$ cat src/rtl/instr_loader_pkg.sv
// Shared types for the boot-time instruction memory loader.
package instr_loader_pkg;

    localparam int LOAD_WORD_W = 32;

    typedef enum logic [2:0] {
        IDLE,
        HDR,
        DATA,
        WRITE,
        CSUM,
        DONE,
        ERR
    } load_state_t;

endpackage

$ cat src/rtl/le_word_packer.sv
// Packs a byte stream into little-endian 32-bit words; the completed word is
// presented combinationally alongside the fourth byte so the FSM can act on it at once.
import instr_loader_pkg::*;

module le_word_packer (
    input  logic                   clk,
    input  logic                   rst,
    input  logic                   clear,
    input  logic                   byte_valid,
    input  logic [7:0]             byte_data,
    output logic [LOAD_WORD_W-1:0] word,
    output logic                   word_valid
);

    logic [1:0]             byte_cnt;
    logic [LOAD_WORD_W-1:0] shift_reg;

    // Newest byte enters at the top, so after four bytes byte0 sits in [7:0].
    assign word       = {byte_data, shift_reg[LOAD_WORD_W-1:8]};
    assign word_valid = byte_valid && (byte_cnt == 2'd3);

    always_ff @(posedge clk or posedge rst) begin
        if (rst) begin
            byte_cnt  <= '0;
            shift_reg <= '0;
        end else if (clear) begin
            byte_cnt  <= '0;
            shift_reg <= '0;
        end else if (byte_valid) begin
            byte_cnt  <= byte_cnt + 2'd1;
            shift_reg <= word;
        end
    end

endmodule

$ cat src/rtl/instr_mem_loader.sv
// Receives a framed program over a byte stream, writes it into instruction memory
// and releases the core from reset only once the checksum matches.
import instr_loader_pkg::*;

module instr_mem_loader #(
    parameter int ADDR_W    = 10,
    parameter int BASE_WORD = 0,
    parameter int TIMEOUT   = 0
) (
    input  logic              clk,
    input  logic              rst,
    input  logic              start,
    input  logic [7:0]        s_data,
    input  logic              s_valid,
    output logic              s_ready,
    output logic              mem_req,
    output logic              mem_we,
    output logic [ADDR_W-1:0] mem_addr,
    output logic [31:0]       mem_wdata,
    output logic [3:0]        mem_be,
    input  logic              mem_gnt,
    output logic              core_rst_n,
    output logic              busy,
    output logic              done,
    output logic              error,
    output logic [ADDR_W:0]   words_loaded
);

    localparam int                    CMP_W        = LOAD_WORD_W + 1;
    localparam logic [CMP_W-1:0]      MAX_WORDS    = (CMP_W'(1) << ADDR_W) - CMP_W'(BASE_WORD);
    localparam logic [ADDR_W-1:0]     BASE_ADDR    = ADDR_W'(BASE_WORD);
    localparam logic [ADDR_W:0]       CNT_ONE      = 1;
    localparam logic [31:0]           TIMEOUT_LAST = 32'(TIMEOUT - 1);

    load_state_t            state;
    logic [ADDR_W:0]        word_count;
    logic [31:0]            sum;
    logic [31:0]            idle_cnt;
    logic                   byte_fire;
    logic                   load_start;
    logic                   collecting;
    logic                   timed_out;
    logic [LOAD_WORD_W-1:0] pk_word;
    logic                   pk_valid;

    assign byte_fire  = s_valid && s_ready;
    assign load_start = start && ((state == IDLE) || (state == DONE) || (state == ERR));
    assign collecting = (state == HDR) || (state == DATA) || (state == CSUM);
    assign timed_out  = (TIMEOUT != 0) && collecting && !byte_fire && (idle_cnt == TIMEOUT_LAST);
    assign mem_we     = mem_req;
    assign mem_be     = 4'hF;

    le_word_packer u_packer (
        .clk        (clk),
        .rst        (rst),
        .clear      (load_start),
        .byte_valid (byte_fire),
        .byte_data  (s_data),
        .word       (pk_word),
        .word_valid (pk_valid)
    );

    // The same packer feeds header, data and checksum; the state decides what a word means.
    always_ff @(posedge clk or posedge rst) begin
        if (rst) begin
            state        <= IDLE;
            s_ready      <= 1'b0;
            mem_req      <= 1'b0;
            mem_addr     <= BASE_ADDR;
            mem_wdata    <= '0;
            core_rst_n   <= 1'b0;
            busy         <= 1'b0;
            done         <= 1'b0;
            error        <= 1'b0;
            words_loaded <= '0;
            word_count   <= '0;
            sum          <= '0;
            idle_cnt     <= '0;
        end else begin
            if (collecting && !byte_fire) begin
                idle_cnt <= idle_cnt + 32'd1;
            end else begin
                idle_cnt <= '0;
            end

            case (state)
                IDLE, DONE, ERR: begin
                    if (state == DONE) begin
                        core_rst_n <= 1'b1;
                    end
                    if (load_start) begin
                        state        <= HDR;
                        s_ready      <= 1'b1;
                        busy         <= 1'b1;
                        done         <= 1'b0;
                        error        <= 1'b0;
                        core_rst_n   <= 1'b0;
                        words_loaded <= '0;
                        sum          <= '0;
                        mem_addr     <= BASE_ADDR;
                    end
                end
                HDR: begin
                    if (timed_out) begin
                        state   <= ERR;
                        s_ready <= 1'b0;
                        busy    <= 1'b0;
                        error   <= 1'b1;
                    end else if (pk_valid) begin
                        word_count <= pk_word[ADDR_W:0];
                        if (pk_word == '0) begin
                            state <= CSUM;
                        end else if ({1'b0, pk_word} > MAX_WORDS) begin
                            state   <= ERR;
                            s_ready <= 1'b0;
                            busy    <= 1'b0;
                            error   <= 1'b1;
                        end else begin
                            state <= DATA;
                        end
                    end
                end
                DATA: begin
                    if (timed_out) begin
                        state   <= ERR;
                        s_ready <= 1'b0;
                        busy    <= 1'b0;
                        error   <= 1'b1;
                    end else if (pk_valid) begin
                        state     <= WRITE;
                        s_ready   <= 1'b0;
                        mem_req   <= 1'b1;
                        mem_wdata <= pk_word;
                    end
                end
                // Address and data stay frozen here until the memory grants.
                WRITE: begin
                    if (mem_gnt) begin
                        mem_req      <= 1'b0;
                        s_ready      <= 1'b1;
                        mem_addr     <= mem_addr + ADDR_W'(1);
                        words_loaded <= words_loaded + CNT_ONE;
                        sum          <= sum + mem_wdata;
                        state        <= ((words_loaded + CNT_ONE) == word_count) ? CSUM : DATA;
                    end
                end
                CSUM: begin
                    if (timed_out) begin
                        state   <= ERR;
                        s_ready <= 1'b0;
                        busy    <= 1'b0;
                        error   <= 1'b1;
                    end else if (pk_valid) begin
                        s_ready <= 1'b0;
                        busy    <= 1'b0;
                        if (pk_word == sum) begin
                            state <= DONE;
                            done  <= 1'b1;
                        end else begin
                            state <= ERR;
                            error <= 1'b1;
                        end
                    end
                end
                default: state <= IDLE;
            endcase
        end
    end

endmodule
$ cat config.mk
export PLATFORM = ihp-sg13g2
export DESIGN_NAME = instr_mem_loader
export DESIGN_NICKNAME = d
export VERILOG_FILES = /design/src/rtl/instr_loader_pkg.sv /design/src/rtl/le_word_packer.sv /design/src/rtl/instr_mem_loader.sv
export SDC_FILE = /design/constraint.sdc
export NUM_CORES = 1
export LEC_CHECK = 0
export ABC_AREA = 1
export BUFFER_PORTS_ARGS = -buffer_cell sg13g2_buf_1
export CORE_MARGIN = 35
export CORE_UTILIZATION = 40
export DETAILED_ROUTE_END_ITERATION = 10
export HOLD_SLACK_MARGIN = 0.08
export PLACE_DENSITY_LB_ADDON = 0.25
export SLEW_MARGIN = 20
export SYNTH_ARGS = -nofsm -noshare
export SYNTH_HDL_FRONTEND = slang
export SYNTH_SLANG_ARGS = --single-unit
$ cat constraint.sdc
create_clock -name clk -period 4.1 [get_ports clk]
set_clock_uncertainty 0.2 [all_clocks]
set_input_delay 0.82 -clock clk [delete_from_list [all_inputs] [get_ports clk]]
set_output_delay 0.82 -clock clk [all_outputs]
set_load 0.005 [all_outputs]
==> summary.txt, run 1 <==
Clocking
  • TritonCTS clock tree: done
  • Number of clock sinks: 131
  • TritonCTS buffer count: 49
  • Root buf cell: sg13g2_buf_8
  • Setup Fix Bufs, Post-CTS: 0
  • Max Root-Sink Buffers: 3
  • CTS resizes: 0
  • Worst-skew pair later-pin latency: 370 ps
  • Hold Buf Count CTS: 0
  • Number of H-tree branching levels: 5
  • Clock slew at reported path FFs: 20 ps

Place
  • Final estimated routing congestion in global placement: 0.4998
  • Dpl hpwl: 22,780 um
  • Number of buffer cells added on primary ports: 72

Floorplanning
  • Top-Level Pins: 77
  • Initial core utilization: 41.16%
  • Std-Cell Core Area: 32,410 um^2
  • Die outline height: 252.6 um
  • Row count: 47
  • Floorplan die area: 63,810 um^2
  • Die width: 252.6 um
  • Count of inserted tapcells: 0

Timing
  • Number of max-fanout violations in the final report: 1
  • Final Hold Fails: 0
  • Share of the clock period used by the worst path: 70.06%
  • Setup TNS after final layout: 0 ps
  • Actual slew at the worst max-slew pin: 503.5 ps
  • Setup-failing EPs final: 0
  • Slew Viols, Final: 0
  • Fmax: 348.2 MHz
  • Worst relative slew slack: 79.92%
  • Setup repair after global routing missed its margin: no
  • Minimum period implied by the final worst setup slack: 2872 ps

Global routing
  • Most Crowded Layer GR: Metal2
  • Via count of the first global-routing pass: 6,539
  • Grt Metal4 use: 0%
  • Initial antenna violation count: 0
  • Overall Global Routing Usage: 5.867%
  • Metal3 usage in global routing: 10.29%
  • Metal2 usage in global routing: 13.46%
  • Global-route wire length before repair: 43,780 um
  • Maximum number of pins on one net before global-route repair: 17
  • Remaining global-route overflow: 0

Min path
  • Path type of the worst min-delay path: reg2reg
  • Hold path cells: 2

Drt
  • Via density per instance: 5.828
  • Number of remaining DRC errors: 0
  • Average wire length per cell after detail routing: 26.40 um
  • Remaining antenna violation count after routing: 0
  • Vias: 6,312
  • DRC marker count from the first detailed-route iteration: 232
  • Detailed-route wire length: 28,590 um
  • Number of iterations in the first detailed-routing pass: 4

Yosys
  • Cell area after synthesis: 13,340 um^2
  • Ys Warns: 1
  • Number of unique standard cell types used by synthesis: 30
  • Avg Synthesized Cell Area: 14.33 um^2
  • Share of the yosys chip area belonging to registers: 48.12%
  • Number of register bits inferred by synthesis: 131
  • Synthesized netlist cell count: 931

Pwr
  • P_leak: 1.138 uW
  • Total power consumption of the routed design: 5208 uW
  • Worst voltage drop across the vdd grid: 4.944 mV
  • Power density normalized to cell area: 334.9 nW/um^2

Setup path
  • Endpoint class of the critical path: flip-flop
  • Worst-path cell chain: buf_1 -> nand2_1 -> nor2b_1 -> nand2_1 -> inv_2 -> o21ai_1 -> a21oi_1 -> nand2_2 -> nor3_1 -> nor2b_2 -> inv_2 -> nor2b_1 -> nand2_1 -> nor2b_1 -> and2_1 -> nand2_1 -> inv_1 -> nand2_2 -> inv_1 -> nor2_1 -> nor3_1
  • CP Class: in2reg
  • Number of gates on the worst path with buffers counted: 21
  • Worst r2r path cells: 32
  • Data required time of the worst path: 4130 ps
  • Setup crit start kind: primary input
  • Data arrival at the endpoint of the critical path: 2900 ps
  • Family with the most delay on the worst path: simple AND/OR/NAND/NOR gates
  • Largest fanout on the critical path: 7
  • Most prevalent standard cell on the critical path: sg13g2_nand2_1
  • Critical path buffers and inverters: 5
  • Maximum single-stage delay on the critical path: 260 ps
  • Worst path slowest cell: sg13g2_nor2b_2

Run status
  • Violated checks: max-fanout violations
  • Result of the run: complete, but fails checks

Final layout
  • Area growth, synth to finish: 16.58%
  • N_diodes: 0
  • Total Nets Final: 1,095
  • Layout cell share with drive strength beyond 1: 10.62%

Run
  • MaxCap Viol Count: 0
==> path summary, 6_finish.rpt <==
| check | endpoint | slack, ps | from |
|---|---|---|---|
| worst max-delay path | mem_addr[9]$_DFFE_PP0P_ | 1230 | s_valid |
| worst min-delay path | core_rst_n$_DFFE_PP0P_ | 90 | core_rst_n$_DFFE_PP0P_ |
| worst max register to register | sum[30]$_DFFE_PP0P_ | 1320 | sum[0]$_DFFE_PP0P_ |
| worst min register to register | core_rst_n$_DFFE_PP0P_ | 90 | core_rst_n$_DFFE_PP0P_ |
| max in group asynchronous | sum[25]$_DFFE_PP0P_ | 2180 | rst |
| min in group asynchronous | mem_wdata[14]$_DFFE_PP0P_ | 760 | rst |
==> worst register-to-register path: cells and delay by family, from the launching register on <==
kind	cells	stage delay (ps)
AO/OA/AOI/OAI	1	160
flip-flops	1	230
AND/OR/NAND/NOR	31	2070
==> cells in the final DEF (no fill, tap or decap), types with 7 or more instances in the layout <==
cell	count
sg13g2_a21oi_1	38
sg13g2_buf_1	129
sg13g2_xor2_1	36
sg13g2_nand2_1	156
sg13g2_nand3_1	45
sg13g2_nor2b_1	10
sg13g2_buf_8	33
sg13g2_buf_16	16
sg13g2_inv_1	125
sg13g2_a22oi_1	9
sg13g2_nand2_2	52
sg13g2_nor3_1	15
sg13g2_nor4_1	9
sg13g2_o21ai_1	125
sg13g2_nand2b_1	7
sg13g2_dfrbpq_1	131
sg13g2_or2_1	9
sg13g2_nor2_1	71
sg13g2_xnor2_1	29
sg13g2_nand4_1	11
==> per-layer routing <==
metal,vias up,wire length (um)
Metal1,3393,-
Metal3,72,13610
Metal2,2847,14540
Metal4,0,430
Metal5,-,0
==> stage by stage <==
stage | area, um^2 | hold WS, ps | cells | setup slack (ps) | util [%]
2_1_floorplan | 13360 | 75.83 | 934 | 633.1 | -
3_3_place_gp | 14030 | 85.72 | 1031 | 999.6 | 43.29
3_5_place_dp | 14030 | 92.32 | 1031 | 922.0 | 43.29
4_1_cts | 15550 | 98.58 | 1083 | 1267 | 47.98
5_1_grt | 15550 | 108.3 | 1083 | 965.2 | 47.98
6_report | 15550 | 94.97 | 1083 | 1228 | 47.98
==> report_power, final <==
| part | internal (uW) | total, uW | switching (uW) |
|---|---|---|---|
| registers | 2180 | 2390 | 202 |
| clock network | 1160 | 1630 | 474 |
| logic | 420 | 1190 | 771 |
| total | 3760 | 5210 | 1450 |
==> synthesized netlist by cell type, drive strengths merged <==
cell type	count	share of area [%]
or2	11	0.78
nand2	208	13
and2	3	0.20
a21oi	38	2.6
nand3b	4	0.38
inv	128	5.3
and3	2	0.19
nand2b	10	0.80
nor2	73	4.0
dfrbpq	131	48
nand4	11	0.90
buf	32	2.0
nor3	15	1.0
tiehi	1	0.054
nand3	45	3.1
nor4	9	0.73
nor2b	11	0.78
xnor2	29	3.2
xor2	36	3.9
a22oi	9	0.73
o21ai	125	8.5
==> cell families after synthesis <==
kind of cell / count (synthesis) / synth area share (%)
buffers and inverters: 160 / 7.333
other: 1 / 0.05442
AND/OR/NAND/NOR: 402 / 25.60
flip-flops: 131 / 48.12
AO/OA/AOI/OAI: 172 / 11.82
XOR/XNOR: 65 / 7.074
==> layout make-up <==
type / count / area, um^2
clock buffers: 49 / 1504
multi-input cells: 639 / 5935
fillers: 1928 / 16860
tie cells: 4 / 29.03
repair buffers: 129 / 936.2
inverters: 128 / 711.2
clock inverters: 3 / 16.33
flip-flops and latches: 131 / 6418
Note: power is estimated with default switching activity, not from simulation.
==> run 2, diff against run 1 <==
==> constraint.sdc (replaced) <==
create_clock -name clk -period 2.9 [get_ports clk]
set_clock_uncertainty 0.2 [all_clocks]
set_input_delay 0.58 -clock clk [delete_from_list [all_inputs] [get_ports clk]]
set_output_delay 0.58 -clock clk [all_outputs]
set_load 0.005 [all_outputs]
==> run 2 against run 1 <==
Effect of this change:
- cell count is 0.65% higher
- the flow still finishes with violations (max-fanout violations)
- sequential power up 41%
- worst hold slack worse by 6.7 ps
- register-to-register slack lost 1100 ps
- clock-buffer cell count unchanged
- worst setup slack worse by 1000 ps
- via count is essentially flat
- highest routed layer is now Metal5
- flip-flop and latch count unchanged
- utilization up 0.17 points
- total power is 42% higher
- die area stayed put
- sequential share of layout area is 0.14 points lower
==> summary.txt, run 2 (same netlist as run 1, synthesis figures left out) <==
Clocking
  • Clock slew at reported path FFs: 20 ps (about the same)
  • Number of H-tree branching levels: 5 (unchanged)
  • TritonCTS buffer count: 49 (unchanged)
  • Number of clock sinks: 131 (unchanged)
  • CTS resizes: 0 (unchanged)
  • Worst-skew pair later-pin latency: 370 ps (about the same)
  • TritonCTS clock tree: done
  • Root buf cell: sg13g2_buf_8
  • Max Root-Sink Buffers: 3 (unchanged)

Place
  • Number of buffer cells added on primary ports: 72 (unchanged)
  • Dpl hpwl: 23,230 um (+2.0%)
  • Worst setup slack before clock tree synthesis: 161.7 ps (-760.3 ps)
  • Final estimated routing congestion in global placement: 0.4950 (-0.96%)

Drt
  • Remaining antenna violation count after routing: 0 (unchanged)
  • Detailed-route wire length: 28,670 um (+0.30%)
  • DRC marker count from the first detailed-route iteration: 226 (-2.6%)
  • Via density per instance: 5.789 (-0.67%)
  • Number of iterations in the first detailed-routing pass: 4 (unchanged)
  • Vias: 6,310 (-0.032%)
  • Average wire length per cell after detail routing: 26.30 um (-0.35%)
  • Number of remaining DRC errors: 0 (unchanged)

Floorplanning
  • Count of inserted tapcells: 0 (unchanged)
  • Die outline height: 252.6 um (unchanged)
  • Top-Level Pins: 77 (unchanged)
  • Std-Cell Core Area: 32,410 um^2 (unchanged)
  • Die width: 252.6 um (unchanged)
  • Floorplan die area: 63,810 um^2 (unchanged)
  • Row count: 47 (unchanged)
  • Initial core utilization: 41.16% (unchanged)

Timing
  • Slew Viols, Final: 0 (unchanged)
  • Minimum period implied by the final worst setup slack: 2670 ps
  • Share of the clock period used by the worst path: 92.07%
  • Worst hold slack after final layout: 88.26 ps (-6.709 ps)
  • Actual slew at the worst max-slew pin: 457.4 ps (-46.02 ps)
  • Number of max-fanout violations in the final report: 1 (unchanged)
  • Worst relative slew slack: 81.76% (+1.8 points)
  • Fmax: 374.5 MHz
  • Worst setup slack after layout: 230.0 ps (-997.7 ps)
  • Setup repair after global routing missed its margin: yes
  • Setup-failing EPs final: 0 (unchanged)
  • Final Hold Fails: 0 (unchanged)

Pwr
  • Worst voltage drop across the vdd grid: 12.95 mV (+160%)
  • Clk network pwr share: 31.3% (about the same)
  • Logic pwr share: 23.1% (+0.2 points)
  • P_leak: 1.125 uW (-1.2%)
  • Internal power consumption: 5327 uW (+42%)
  • Sequential power share: 45.6% (-0.2 points)
  • P_sw: 2055 uW (+42%)
  • Power density normalized to cell area: 473.2 nW/um^2 (+41%)
  • Total power consumption of the routed design: 7383 uW (+42%)
  • Switching portion of total power: 27.84% (+0.068 points)

Setup path
  • Maximum single-stage delay on the critical path: 220 ps (-40 ps)
  • Data arrival at the endpoint of the critical path: 2720 ps (-180 ps)
  • Most prevalent standard cell on the critical path: sg13g2_nand2_2
  • CP Class: reg2reg
  • Worst path slowest cell: sg13g2_dfrbpq_1
  • Setup crit start kind: flip-flop
  • Worst setup slack for register-to-register paths: 230 ps (-1090 ps)
  • Largest fanout on the critical path: 4 (-3)
  • Data required time of the worst path: 2950 ps (-1180 ps)
  • Endpoint class of the critical path: flip-flop

Global routing
  • Most Crowded Layer GR: Metal2
  • Metal2 usage in global routing: 13.66% (+0.20 points)
  • Initial antenna violation count: 0 (unchanged)
  • Grt Metal4 use: 0.07917% (+0.079 points)
  • Via count of the first global-routing pass: 6,589 (+0.76%)
  • Metal3 usage in global routing: 10.40% (+0.11 points)
  • Remaining global-route overflow: 0 (unchanged)
  • Global-route wire length before repair: 44,580 um (+1.8%)
  • Overall Global Routing Usage: 5.961% (+0.094 points)
  • Maximum number of pins on one net before global-route repair: 17 (unchanged)

Run status
  • Result of the run: complete, but fails checks
  • Violated checks: max-fanout violations

Final layout
  • Leading cell type in the layout, fill and taps excluded: sg13g2_nand2_1
  • Commonest cells after routing, fill and taps aside: sg13g2_nand2_1 (156), sg13g2_buf_1 (135), sg13g2_dfrbpq_1 (131)
  • N_diodes: 0 (unchanged)
  • Layout cell share with drive strength beyond 1: 10.73% (+0.12 points)
  • Total Nets Final: 1,102 (+0.64%)
  • Area growth, synth to finish: 16.99%

Min path
  • Path type of the worst min-delay path: reg2reg

Run
  • MaxCap Viol Count: 0 (unchanged)
run 2: cell types whose count changed in the layout (fill, tap and decap cells not counted):
cell	delta
sg13g2_buf_1	+6
sg13g2_buf_2	+1
sg13g2_inv_1	-1
sg13g2_inv_2	+1
run 2: area by class of cell:
class	instances	area, um^2
Fill cell	1964	16800
Sequential cell	131	6418
Multi-Input combinational cell	639	5935
Clock buffer	49	1504
Timing Repair Buffer	136	988.8
Inverter	128	713.1
Tie cell	4	29.03
Clock inverter	3	16.33
run 2: power groups by stage:
stage / registers [uW] / logic (uW) / clock network (uW)
global route: 3420 / 1940 / 2420
detailed placement: 3390 / 1710 / 0
CTS: 3370 / 1720 / 2320
floorplan: 3300 / 1200 / 0
finish: 3370 / 1700 / 2310
global placement: 3390 / 1710 / 0
run 2: worst paths after layout:
| check | from | depth (start not counted) | endpoint |
|---|---|---|---|
| setup / recovery | sum[1]$_DFFE_PP0P_ | 34 | sum[30]$_DFFE_PP0P_ |
| hold / removal | core_rst_n$_DFFE_PP0P_ | 2 | core_rst_n$_DFFE_PP0P_ |
| setup reg to reg | sum[1]$_DFFE_PP0P_ | 34 | sum[30]$_DFFE_PP0P_ |
| hold reg to reg | core_rst_n$_DFFE_PP0P_ | 2 | core_rst_n$_DFFE_PP0P_ |
| max in group asynchronous | rst | 5 | words_loaded[9]$_DFFE_PP0P_ |
| min in group asynchronous | rst | 3 | mem_wdata[7]$_DFFE_PP0P_ |
run 2: repair_timing:
action                     CTS  global route
hold buffers                 0             0
setup buffers                0             3
setup endpoints to repair    0             1
run 2: routing by layer:
layer,vias to the layer above,share of wire (%),wire length (um)
Metal2,2779,49,14180
Metal5,-,0.035,10
Metal4,2,3.0,873
Metal3,120,47,13610
Metal1,3409,-,-
run 2: through the flow:
step	cell area (um^2)	std cells	utilization, %	TNS, ps
2_1_floorplan	13360	934	-	0
3_3_place_gp	14060	1035	43.39	0
3_5_place_dp	14060	1035	43.39	0
4_1_cts	15580	1087	48.09	0
5_1_grt	15600	1090	48.15	-16.52
6_report	15600	1090	48.15	0
run 2: worst max-delay path, delay by kind of cell, from the launching register on:
family          cells  cell delay [ps]
flops               1              220
buf+inv             1              100
simple gates       32             1910
compound gates      1              150
==> run 3, diff against run 2 <==
==> constraint.sdc (replaced) <==
create_clock -name clk -period 2.3 [get_ports clk]
set_clock_uncertainty 0.2 [all_clocks]
set_input_delay 0.46 -clock clk [delete_from_list [all_inputs] [get_ports clk]]
set_output_delay 0.46 -clock clk [all_outputs]
set_load 0.05 [all_outputs]
==> run 3 against run 2 <==
Effect of this change:
- the flow finishes with violations (max-fanout violations, negative setup slack)
- design area is 9.1% higher
- maximum frequency up 0.84%
- non-clock buffer count increased by 164
- combinational power rose by 59%
- total power is 34% higher
- wire length grew 12%
- critical endpoint unchanged
- via count up 11%
- die area did not move
- utilization up 4.4 points
- clock power up 26%
- highest routed layer unchanged
==> summary.txt, run 3 (same netlist as run 1, synthesis figures left out) <==
Setup path
  • Data arrival at the endpoint of the critical path: 2700 ps (-20 ps)
  • Worst r2r path cells: 33 (-2.9%)
  • Largest fanout on the critical path: 3 (-1)
  • Family with the most delay on the worst path: simple AND/OR/NAND/NOR gates
  • Reg-to-reg startpoint: sum[0]$_DFFE_PP0P_
  • Number of gates on the worst path with buffers counted: 33 (-2.9%)
  • Setup crit start kind: flip-flop
  • Worst setup path startpoint: sum[0]$_DFFE_PP0P_
  • Most prevalent standard cell on the critical path: sg13g2_nand2_2
  • Worst setup slack for register-to-register paths: -350 ps (-580 ps)
  • Maximum single-stage delay on the critical path: 190 ps (-30 ps)
  • Worst setup path endpoint: sum[30]$_DFFE_PP0P_
  • Worst path slowest cell: sg13g2_dfrbpq_2
  • Endpoint class of the critical path: flip-flop
  • Data required time of the worst path: 2360 ps (-590 ps)
  • Critical path buffers and inverters: 1 (unchanged)
  • R2R Path End: sum[30]$_DFFE_PP0P_
  • CP Class: reg2reg

Drt
  • Detailed-route wire length: 32,140 um (+12%)
  • DRC marker count from the first detailed-route iteration: 377 (+67%)
  • Remaining antenna violation count after routing: 0 (unchanged)
  • Average wire length per cell after detail routing: 25.63 um (-2.6%)
  • Routed Metal2 length: 15,980 um (+13%)
  • Via density per instance: 5.589 (-3.5%)
  • Number of remaining DRC errors: 0 (unchanged)
  • Number of iterations in the first detailed-routing pass: 4 (unchanged)
  • WL Metal4: 903 um (+3.4%)
  • WL Metal3: 15,250 um (+12%)
  • Vias: 7,008 (+11%)

Global routing
  • Via count of the first global-routing pass: 7,346 (+11%)
  • Initial antenna violation count: 0 (unchanged)
  • Remaining global-route overflow: 0 (unchanged)
  • Maximum number of pins on one net before global-route repair: 17 (unchanged)
  • Global-route wire length before repair: 49,770 um (+12%)
  • Overall Global Routing Usage: 6.688% (+0.73 points)

Final layout
  • Leading cell type in the layout, fill and taps excluded: sg13g2_buf_1
  • Layout cell share with drive strength beyond 1: 13.08% (+2.3 points)
  • N_diodes: 0 (unchanged)
  • Total Nets Final: 1,266 (+15%)
  • Commonest cells after routing, fill and taps aside: sg13g2_buf_1 (274), sg13g2_nand2_1 (148), sg13g2_dfrbpq_1 (126)
  • Fillcell total: 1,866 (-5.0%)
  • Area growth, synth to finish: 27.59%

Clocking
  • Worst-skew pair later-pin latency: 370 ps (about the same)
  • Clock slew at reported path FFs: 30 ps (about the same)
  • TritonCTS buffer count: 49 (unchanged)
  • TritonCTS clock tree: done
  • Number of clock sinks: 131 (unchanged)
  • Root buf cell: sg13g2_buf_8
  • Max Root-Sink Buffers: 3 (unchanged)
  • Number of H-tree branching levels: 5 (unchanged)

Pwr
  • Logic pwr share: 27.4% (+4.3 points)
  • Power density normalized to cell area: 580.1 nW/um^2 (+23%)
  • Worst voltage drop across the vdd grid: 9.914 mV (-23%)
  • Clk network pwr share: 29.6% (-1.7 points)
  • Internal power consumption: 6854 uW (+29%)
  • Switching portion of total power: 30.56% (+2.7 points)
  • Total power consumption of the routed design: 9871 uW (+34%)
  • Sequential power share: 43.0% (-2.6 points)
  • P_sw: 3016 uW (+47%)
  • P_leak: 1.059 uW (-5.9%)

Floorplanning
  • Count of inserted tapcells: 0 (unchanged)
  • Initial core utilization: 41.16% (unchanged)
  • Die outline height: 252.6 um (unchanged)
  • Std-Cell Core Area: 32,410 um^2 (unchanged)
  • Die width: 252.6 um (unchanged)
  • Row count: 47 (unchanged)
  • Floorplan die area: 63,810 um^2 (unchanged)
  • Top-Level Pins: 77 (unchanged)

Place
  • Dpl hpwl: 24,160 um (+4.0%)
  • Worst setup slack before clock tree synthesis: -211.3 ps (-373.0 ps)
  • Number of buffer cells added on primary ports: 72 (unchanged)
  • Final estimated routing congestion in global placement: 0.5115 (+3.3%)

Timing
  • Fmax: 377.7 MHz (+0.84%)
  • Minimum period implied by the final worst setup slack: 2648 ps (-22.16 ps)
  • Share of the clock period used by the worst path: 115.1% (+23 points)
  • Slew Viols, Final: 0 (unchanged)
  • Setup repair after global routing missed its margin: yes
  • Worst setup slack after layout: -347.8 ps (-577.8 ps)
  • Number of max-fanout violations in the final report: 1 (unchanged)
  • Setup-failing EPs final: 12 (+12)
  • Final Hold Fails: 0 (unchanged)
  • Actual slew at the worst max-slew pin: 341.1 ps (-116.4 ps)
  • Worst relative slew slack: 86.40% (+4.6 points)

Min path
  • Path type of the worst min-delay path: reg2reg

Run
  • MaxCap Viol Count: 0 (unchanged)

Run status
  • Violated checks: max-fanout violations, negative setup slack
  • Result of the run: complete, but fails checks
==> run 3: metrics by stage <==
step / TNS (ps) / cells / utilization [%] / area [um^2] / hold WS [ps]
2_1_floorplan: -697.2 / 934 / - / 13390 / 78.01
3_3_place_gp: -1094 / 1104 / 45.18 / 14640 / 80.42
3_5_place_dp: -1964 / 1104 / 45.18 / 14640 / 87.58
4_1_cts: -1900 / 1280 / 52.72 / 17080 / 84.26
5_1_grt: -5383 / 1254 / 52.51 / 17020 / 82.91
6_report: -2493 / 1254 / 52.51 / 17020 / 86.96
==> run 3: worst min path at each step <==
| stage | start | to | slack [ps] | depth (start not counted) |
|---|---|---|---|---|
| after floorplan | word_count[1]$_DFFE_PP0P_ | word_count[1]$_DFFE_PP0P_ | 80 | 2 |
| after CTS | s_data[4] | mem_wdata[28]$_DFFE_PP0P_ | 80 | 3 |
| after detailed placement | core_rst_n$_DFFE_PP0P_ | core_rst_n$_DFFE_PP0P_ | 90 | 2 |
| final | core_rst_n$_DFFE_PP0P_ | core_rst_n$_DFFE_PP0P_ | 90 | 2 |
| after global routing | s_data[7] | u_packer.shift_reg[31]$_DFFE_PP0P_ | 80 | 3 |
| after global placement | done$_DFFE_PP0P_ | done$_DFFE_PP0P_ | 80 | 2 |
==> run 3: cell type report <==
cell class	instances	area [um^2]	area share [%]
clock inverter	3	16.33	0.09596
multi-input combinational	639	6009	35.31
timing repair buffer	300	2315	13.60
inverter	128	716.7	4.212
sequential	131	6427	37.77
tie	4	29.03	0.1706
clock buffer	49	1504	8.839
==> run 3: worst register-to-register path, delay by kind of cell, from the launching register on <==
family / cells / stage delay (ps)
buffers and inverters: 1 / 110
flip-flops: 1 / 190
AND/OR/NAND/NOR: 31 / 1890
AO/OA/AOI/OAI: 1 / 150
==> run 3: per-layer routing <==
layer / track usage [%] / share of wire (%) / up-vias
Metal4: 0.1913 / 2.8 / 2
Metal1: - / - / 3748
Metal3: 11.49 / 47 / 137
Metal2: 15.46 / 50 / 3121
Metal5: 0 / 0.022 / -
==> run 3: repair_timing <==
item,4_1_cts,5_1_grt
hold endpoints to repair,1,2
endpoints found under the setup margin,8,25
setup buffers,123,15
resized for setup,4,29
pin swaps,3,9
gates cloned,0,0
hold buffers,1,2
==> run 3: power groups by stage <==
stage	sequential [uW]	clock (uW)	combinational [uW]
after floorplan	4460	0	1530
after global placement	4260	0	2620
after detailed placement	4260	0	2640
after CTS	4240	2920	2660
after global routing	4300	3050	2980
final	4250	2920	2700
